## src/rtl/uart_pkg.sv

```systemverilog
// Shared UART definitions: FSM state encoding, oversampling constants, word-length decode.
// Latency: n/a (package only).
// Backpressure: n/a; imported by both the receiver and the transmitter.
package uart_pkg;

   // Oversample pulses per bit, and the pulse count from the start edge to mid start bit.
   localparam int OVS  = 16;
   localparam int HALF = 7;

   // Five states do not fit in 2 bits, so the encoding is 3 bits.
   typedef enum logic [2:0] {
      ST_IDLE   = 3'd0,
      ST_START  = 3'd1,
      ST_DATA   = 3'd2,
      ST_PARITY = 3'd3,
      ST_STOP   = 3'd4
   } uart_state_t;

   // wls 00..11 selects a 5..8 bit character.
   function automatic logic [3:0] word_len(input logic [1:0] wls);
      return 4'd5 + {2'b00, wls};
   endfunction

endpackage

```

## src/rtl/uart_sync_bit.sv

```systemverilog
// Two-flop synchronizer for a single asynchronous input bit.
// Latency: 2 clk.
// Backpressure: none; samples every clk.
// Ports: clk, rst_n (async active-low), d (async input), q (synchronized output).
module uart_sync_bit #(
   parameter logic RST_VAL = 1'b1
) (
   input  logic clk,
   input  logic rst_n,
   input  logic d,
   output logic q
);

   logic meta;

   always_ff @(posedge clk or negedge rst_n) begin
      if (!rst_n) begin
         meta <= RST_VAL;
         q    <= RST_VAL;
      end else begin
         meta <= d;
         q    <= meta;
      end
   end

endmodule

```

## src/rtl/uart_rx_top.sv

```systemverilog
// UART receiver: 16x oversampled start detect, mid-bit sampling, parity/framing/break checks.
// Latency: push on the baud pulse 8+16*(N+P+1) after the start edge (N data bits, P parity bit).
// Backpressure: none; push is a one-clk strobe into the RX FIFO, which must accept it.
// Ports: clk, rst_n, baud_pulse (16x strobe), rx (async serial in), pen/eps/sticky_parity/wls
//        (line control), push (write strobe), dout (right-justified word), pe/fe/bi (status, valid with push).
module uart_rx_top #(
   parameter int OVS = 16
) (
   input  logic       clk,
   input  logic       rst_n,
   input  logic       baud_pulse,
   input  logic       rx,
   input  logic       pen,
   input  logic       eps,
   input  logic       sticky_parity,
   input  logic [1:0] wls,
   output logic       push,
   output logic [7:0] dout,
   output logic       pe,
   output logic       fe,
   output logic       bi
);

   import uart_pkg::*;

   localparam logic [3:0] BIT_RELOAD = 4'(OVS - 1);
   localparam logic [3:0] HALF_LOAD  = 4'(HALF);

   logic        rxs;
   uart_state_t state_q, state_d;
   logic [3:0]  count_q, count_d;
   logic [3:0]  bitcnt_q, bitcnt_d;
   logic [7:0]  shift_q, shift_d;
   logic        par_q, par_d;
   logic        prev_q, prev_d;
   logic        push_q, push_d;
   logic [7:0]  dout_q, dout_d;
   logic        pe_q, pe_d;
   logic        fe_q, fe_d;
   logic        bi_q, bi_d;
   logic [7:0]  data_word;
   logic        exp_par;

   uart_sync_bit #(
      .RST_VAL (1'b1)
   ) u_sync (
      .clk   (clk),
      .rst_n (rst_n),
      .d     (rx),
      .q     (rxs)
   );

   // Bits enter at the MSB and move right, so after N shifts the word sits in
   // shift_q[7:8-N]; shifting right by 8-N right-justifies it and zero-fills the top.
   assign data_word = shift_q >> (2'd3 - wls);

   always_comb begin
      exp_par = 1'b0;
      case ({sticky_parity, eps})
         2'b00:   exp_par = ~^data_word;
         2'b01:   exp_par = ^data_word;
         2'b10:   exp_par = 1'b1;
         default: exp_par = 1'b0;
      endcase
   end

   always_ff @(posedge clk or negedge rst_n) begin
      if (!rst_n) begin
         state_q  <= ST_IDLE;
         count_q  <= '0;
         bitcnt_q <= '0;
         shift_q  <= '0;
         par_q    <= 1'b0;
         prev_q   <= 1'b1;
         push_q   <= 1'b0;
         dout_q   <= '0;
         pe_q     <= 1'b0;
         fe_q     <= 1'b0;
         bi_q     <= 1'b0;
      end else begin
         state_q  <= state_d;
         count_q  <= count_d;
         bitcnt_q <= bitcnt_d;
         shift_q  <= shift_d;
         par_q    <= par_d;
         prev_q   <= prev_d;
         push_q   <= push_d;
         dout_q   <= dout_d;
         pe_q     <= pe_d;
         fe_q     <= fe_d;
         bi_q     <= bi_d;
      end
   end

   always_comb begin
      state_d  = state_q;
      count_d  = count_q;
      bitcnt_d = bitcnt_q;
      shift_d  = shift_q;
      par_d    = par_q;
      prev_d   = prev_q;
      push_d   = 1'b0;          // strobe drops on the next clk whatever baud_pulse does
      dout_d   = dout_q;
      pe_d     = pe_q;
      fe_d     = fe_q;
      bi_d     = bi_q;

      if (baud_pulse) begin
         prev_d = rxs;
         case (state_q)
            ST_IDLE: begin
               // Edge-qualified so a line stuck low (break) cannot start a new frame.
               if (!rxs && prev_q) begin
                  state_d = ST_START;
                  count_d = HALF_LOAD;
               end
            end
            ST_START: begin
               if (count_q != 4'd0) begin
                  count_d = count_q - 4'd1;
               end else if (!rxs) begin
                  state_d  = ST_DATA;
                  count_d  = BIT_RELOAD;
                  bitcnt_d = word_len(wls);
                  shift_d  = '0;
               end else begin
                  state_d = ST_IDLE;    // glitch, not a real start bit
               end
            end
            ST_DATA: begin
               if (count_q != 4'd0) begin
                  count_d = count_q - 4'd1;
               end else begin
                  shift_d  = {rxs, shift_q[7:1]};
                  count_d  = BIT_RELOAD;
                  bitcnt_d = bitcnt_q - 4'd1;
                  if (bitcnt_q == 4'd1) begin
                     state_d = pen ? ST_PARITY : ST_STOP;
                  end
               end
            end
            ST_PARITY: begin
               if (count_q != 4'd0) begin
                  count_d = count_q - 4'd1;
               end else begin
                  par_d   = rxs;
                  state_d = ST_STOP;
                  count_d = BIT_RELOAD;
               end
            end
            ST_STOP: begin
               if (count_q != 4'd0) begin
                  count_d = count_q - 4'd1;
               end else begin
                  push_d  = 1'b1;
                  dout_d  = data_word;
                  pe_d    = pen & (par_q != exp_par);
                  fe_d    = ~rxs;
                  // Break: every sampled bit of the frame, stop included, was low.
                  bi_d    = (data_word == 8'd0) & ~(pen & par_q) & ~rxs;
                  state_d = ST_IDLE;
               end
            end
            default: begin
               state_d = ST_IDLE;
            end
         endcase
      end
   end

   assign push = push_q;
   assign dout = dout_q;
   assign pe   = pe_q;
   assign fe   = fe_q;
   assign bi   = bi_q;

endmodule

```

## config.mk

```make
export PLATFORM = ihp-sg13g2
export DESIGN_NAME = uart_rx_top
export DESIGN_NICKNAME = d
export VERILOG_FILES = /design/src/rtl/uart_pkg.sv /design/src/rtl/uart_sync_bit.sv /design/src/rtl/uart_rx_top.sv
export SDC_FILE = /design/constraint.sdc
export NUM_CORES = 1
export LEC_CHECK = 0
export ABC_AREA = 1
export BUFFER_PORTS_ARGS = -buffer_cell sg13g2_buf_2
export CORE_ASPECT_RATIO = 1.1
export CORE_UTILIZATION = 48
export CTS_CLUSTER_DIAMETER = 60
export DETAILED_ROUTE_END_ITERATION = 7
export PLACE_DENSITY = 0.77
export SETUP_SLACK_MARGIN = 0.15
export SLEW_MARGIN = 40
export SYNTH_ARGS = -nofsm -noshare
export SYNTH_HDL_FRONTEND = slang
export SYNTH_SLANG_ARGS = --single-unit
```

## constraint.sdc

```tcl
create_clock -name clk -period 2.64 [get_ports clk]
set_clock_uncertainty 0.15 [all_clocks]
set_input_delay 0.528 -clock clk [delete_from_list [all_inputs] [get_ports clk]]
set_output_delay 0.528 -clock clk [all_outputs]
set_load 0.1 [all_outputs]
```

# After elaboration in Yosys (flattened, before gate mapping)
# Cells that the tools add are included.
# op_classes
reduce_logical	16
n_mul	0
n_eq_ne	17
div_mod_pow	0
n_bitwise	7
shifts	1
addsub	4
n_mux	27
magnitude_cmp	0
# ops
operator	n
$mux 4	8
$mux 8	3
$mux 3	7
$ne 2x2->1 const B	8
$pmux 4 s4	1
$pmux 8 s2	1
$pmux 3 s5	1
$reduce_and 5->1	2
$logic_not 8->1	1
$pmux 4 s2	1
$reduce_bool 4->1	2
$reduce_xnor 8->1	1
$reduce_xor 8->1	1
$shr 8x2->8	1
$sub 4x1->4 const B	2
$reduce_and 7->1	1
$eq 3x2->1 const B	2
$reduce_and 3->1	2
$add 3x2->4 const A	1
$and 1x1->1	4
$eq 4x1->1 const B	1
$eq 3x1->1 const B	1
$eq 3x3->1 const B	1
$logic_not 3->1	1
other kinds (14)	18
# word_totals
word_cells	85
memories	0
output_inout_bits	12
ram_bits	0
rom_bits	0
latch_bits	0
inputBits	9
regBits	35

# Logic depth before layout (Yosys ltp)
# logic_depth
depth_word	6
mapped_depth	15
depth_no_buf	15

# Cells and area by module
# Synthesis repeated with hierarchy kept, for this count alone.
# hier_totals
hier_cells	268
hier_area_um2	3712.1
# by_module_without_submodules
mod	n_inst	area_each_um2	cells_each	seq_area_each_um2
uart_rx_top	1	3599.7	264	1616.6
uart_sync_bit	1	112.5	4	98.0

# Worst setup path before layout
# No wires, ideal clock.
# synth_timing
kind	input port to flip-flop
start	in wls[1]
end	reg pe_q (netlist: pe)
path_slack_ns	1.073
path_stages	11
setup_time_ns	0.119
n_path_buf	2
required_time_ns	2.371
arrival_ns	1.298
path_cell_list	buf_16 buf_16 nand3_1 a21oi_1 nand2b_1 nand2_2 a21oi_1 nand2_1 nand2_1 nand3_1 nand2_1
# synth_via
elab_chain_len	6
word_cells_on_any_way	7
cone_classes	1 x add/sub; 1 x eq/ne; 1 x shift; 1 x mux; 1 x bitwise; 2 x reduce/logical
# synth_lines
element	line	text
start: declaration	uart_rx_top.sv:16	input logic [1:0] wls,
$sub 2x2->2 (*)	uart_rx_top.sv:55	assign data_word = shift_q >> (2'd3 - wls);
$shr 8x2->8 (*)	uart_rx_top.sv:55	
$reduce_xor 8->1 / $reduce_xnor 8->1 (equally long branches)	uart_rx_top.sv:61, uart_rx_top.sv:60	
$pmux 1 s3 (*)	uart_rx_top.sv:59	case ({sticky_parity, eps})
$ne 1x1->1 (*)	uart_rx_top.sv:157	pe_d = pen & (par_q != exp_par);
$and 1x1->1 (*)	uart_rx_top.sv:157	
end signal: assignment	uart_rx_top.sv:89	pe_q <= pe_d;
end: declaration	uart_rx_top.sv:38	logic pe_q, pe_d;
# Mark *: on every way between the ends. The rest lies on a longest branch, timed or not.
# A chain may end at the register's enable or synchronous reset.

# Final worst setup path
# Ends and elaborated chain as after synthesis.

==> results by group <==
Synthesis
  – Seq/Total Area, Yosys: 46.2%
  – Register bit count reported by yosys: 35
  – Yosys cell types: 28
  – Syn Std Cell Area: 3710 um2
  – Synth area leaders: dfrbpq_1 (46%), nand2_1 (15%), a21oi_1 (5.4%)
  – Ys Warns: 1
  – Syn avg cell area: 14.0 um2
  – Syn nets: 274
  – Top cell type's share of synthesized area: 46.2%
  – Post-synth top area cell: dfrbpq_1
  – Post-Syn Instances: 265

Clock network
  – CTS clk-pin slew, worst paths: 40 ps
  – Clk buf depth: 2
  – Clock root cell: buf_4
  – # Post-CTS Setup Buffers: 0
  – CTS tree: built
  – Post-CTS Resized: 0
  – CTS Sinks: 35
  – Hold_buf cts: 0
  – Worst skew pair latency: 220 ps
  – Htree depth: 3
  – Num CTS Buffers: 9

STA
  – Worst slew margin: 85.4%
  – RSZ-0062 raised after global routing: false
  – Setup TNS: 0 ps
  – Slew Limit Fails: 0
  – Worst Max-Slew Pin Slew: 366 ps
  – Final setup fails: 0
  – Max-fanout violation count: 0
  – Max Fclk: 568 MHz
  – Fin crit share: 66.7%
  – Final count of hold timing violations: 0
  – Tmin final: 1760 ps

Cells and area
  – Antenna cells: 0
  – Utilization after layout: 52.6%
  – Area of the multi-input gates: 1650 um2
  – Syn-to-layout area delta: 7.38%
  – Share of cells above drive strength 1: 13.4%
  – Register Area: 1710 um2
  – Finished layout cell area: 3990 um2
  – # nets final: 312
  – Fillers: 449
  – Final Instance Count excl. Fillers: 306

Global routing
  – Initial antenna violation count: 0
  – GRT Metal2 Usage: 15.7%
  – Routing usage on Metal3: 8.34%
  – Global route overflow: 0
  – Busiest grt layer: Metal2
  – Metal4 Track Usage GR: 0%
  – Number of global-route vias before repair: 1699
  – First-pass GRT wire length: 9680 um
  – Pin count of the biggest net entering global routing: 9
  – Tot GR Track Use: 5.76%

Detailed routing
  – Number of remaining DRC errors: 0
  – Number of nets with antenna violations after routing: 0
  – Final wirelength: 5840 um
  – WL/cell: 19.1 um
  – DRT Pass-1 Iters: 4
  – Via/cell ratio: 5.62
  – Via count: 1719
  – DRT iter0 DRCs: 101

Power
  – P_leak: 240 nW
  – PwrDens: 461 nW/um2
  – Peak VDD IR: 4470 uV

Placement
  – RePlAce Congestion: 0.455
  – Total placed cells including tap cells: 292
  – HPWL after detailed placement: 4540 um
  – # port buffers: 20
  – Placed Area: 3830 um2

Critical path
  – Startpoint Class: input pin
  – Peak fanout along the critical path: 8
  – WS Path Type: input pin to register
  – Critical path arrival: 1720 ps
  – Crit. End Element: register
  – Worst EP required: 2600 ps

Job
  – Max-cap viol count: 0

Floorplan
  – # IOs: 21
  – Initial core utilization: 49.0%
  – Die X: 119 um
  – Die area: 15100 um2
  – Rows: 24
  – Die Y: 127 um
  – TAP cells: 0
  – Core ar.: 7580 um2

Status
  – Status: complete, no violations

Worst hold path
  – Worst min path class: register to register
layout by cell type (no fill, tap or decap), drive strengths merged, types with 4 or more instances in the layout:
master / n
dfrbpq: 35
a21oi: 23
inv: 36
o21ai: 22
nand3: 17
nor2: 24
a21o: 7
nand2: 80
nor4: 4
buf: 43
cells in the mapped netlist:
master    number
nand4_1        3
nand2_1       78
xnor2_1        2
dfrbpq_1      35
inv_4          1
nor4_1         3
buf_8          2
a22oi_1        2
nor2_2         3
buf_2          1
xor2_1         1
nor4_2         1
buf_4          1
nor2_1        21
nor2b_1        3
buf_1          1
nor3_1         1
nand3_1       17
nand2b_1       2
buf_16         2
a21oi_2        1
a21o_1         7
o21ai_1       22
nand2_2        2
inv_2          2
inv_1         28
nand2b_2       1
a21oi_1       22
critical path, stage by stage:
cell and delay, ps:
buf_2 90, buf_1 160, buf_2 150, nand3_1 180, a21oi_1 140, nand2b_1 100
nand2_2 50, a21oi_1 100, nand2_1 60, nand2_1 40, nand3_1 70, nand2_1 40
power breakdown:
part | internal (mW) | switching [mW]
clock network | 0.130 | 0.127
registers | 0.920 | 0.0696
logic | 0.147 | 0.445
total | 1.20 | 0.641
cell type report:
class	instances	share of cell area, %
Sequential cell	35	43.0
Multi-Input combinational cell	192	41.4
Timing Repair Buffer	34	7.15
Inverter	31	4.46
Clock buffer	9	3.28
Clock inverter	5	0.683
logic make-up after synthesis:
kind of cell	synth area share, %
flops	46.2
compound gates	14.1
buf+inv	9.34
xor+xnor	1.17
simple gates	29.2
flip-flops by register name, indices dropped and copies added, names as in the netlist:
signal,flops
push,1
u_sync.q,1
state_q,3
count_q,4
prev_q,1
fe,1
par_q,1
bitcnt_q,4
dout,8
bi,1
pe,1
u_sync.meta,1
shift_q,8
routing by layer:
layer,wire [um],share of wire [%]
Metal4,178,3.0
Metal2,3250,56
Metal3,2420,41
Metal5,0,0
final timing paths:
kind                             start     endpoint  slack, ps  cells after the start
setup / recovery                wls[1]           pe        880                     12
hold / removal             u_sync.meta     u_sync.q         50                      0
setup reg to reg            count_q[0]      dout[3]        990                     11
hold reg to reg            u_sync.meta     u_sync.q         50                      0
max in group asynchronous        rst_n      dout[7]       1480                      3
min in group asynchronous        rst_n  u_sync.meta        350                      1
stage by stage:
step	worst slack [ps]	hold WS (ps)	total power, mW
CTS	899	50.3	1.85
detailed placement	668	39.2	1.59
global placement	702	34.3	1.58
global route	800	55.2	1.93
floorplan	1070	33.6	1.47
finish	880	48.1	1.84
(Power assumes the default switching activity.)
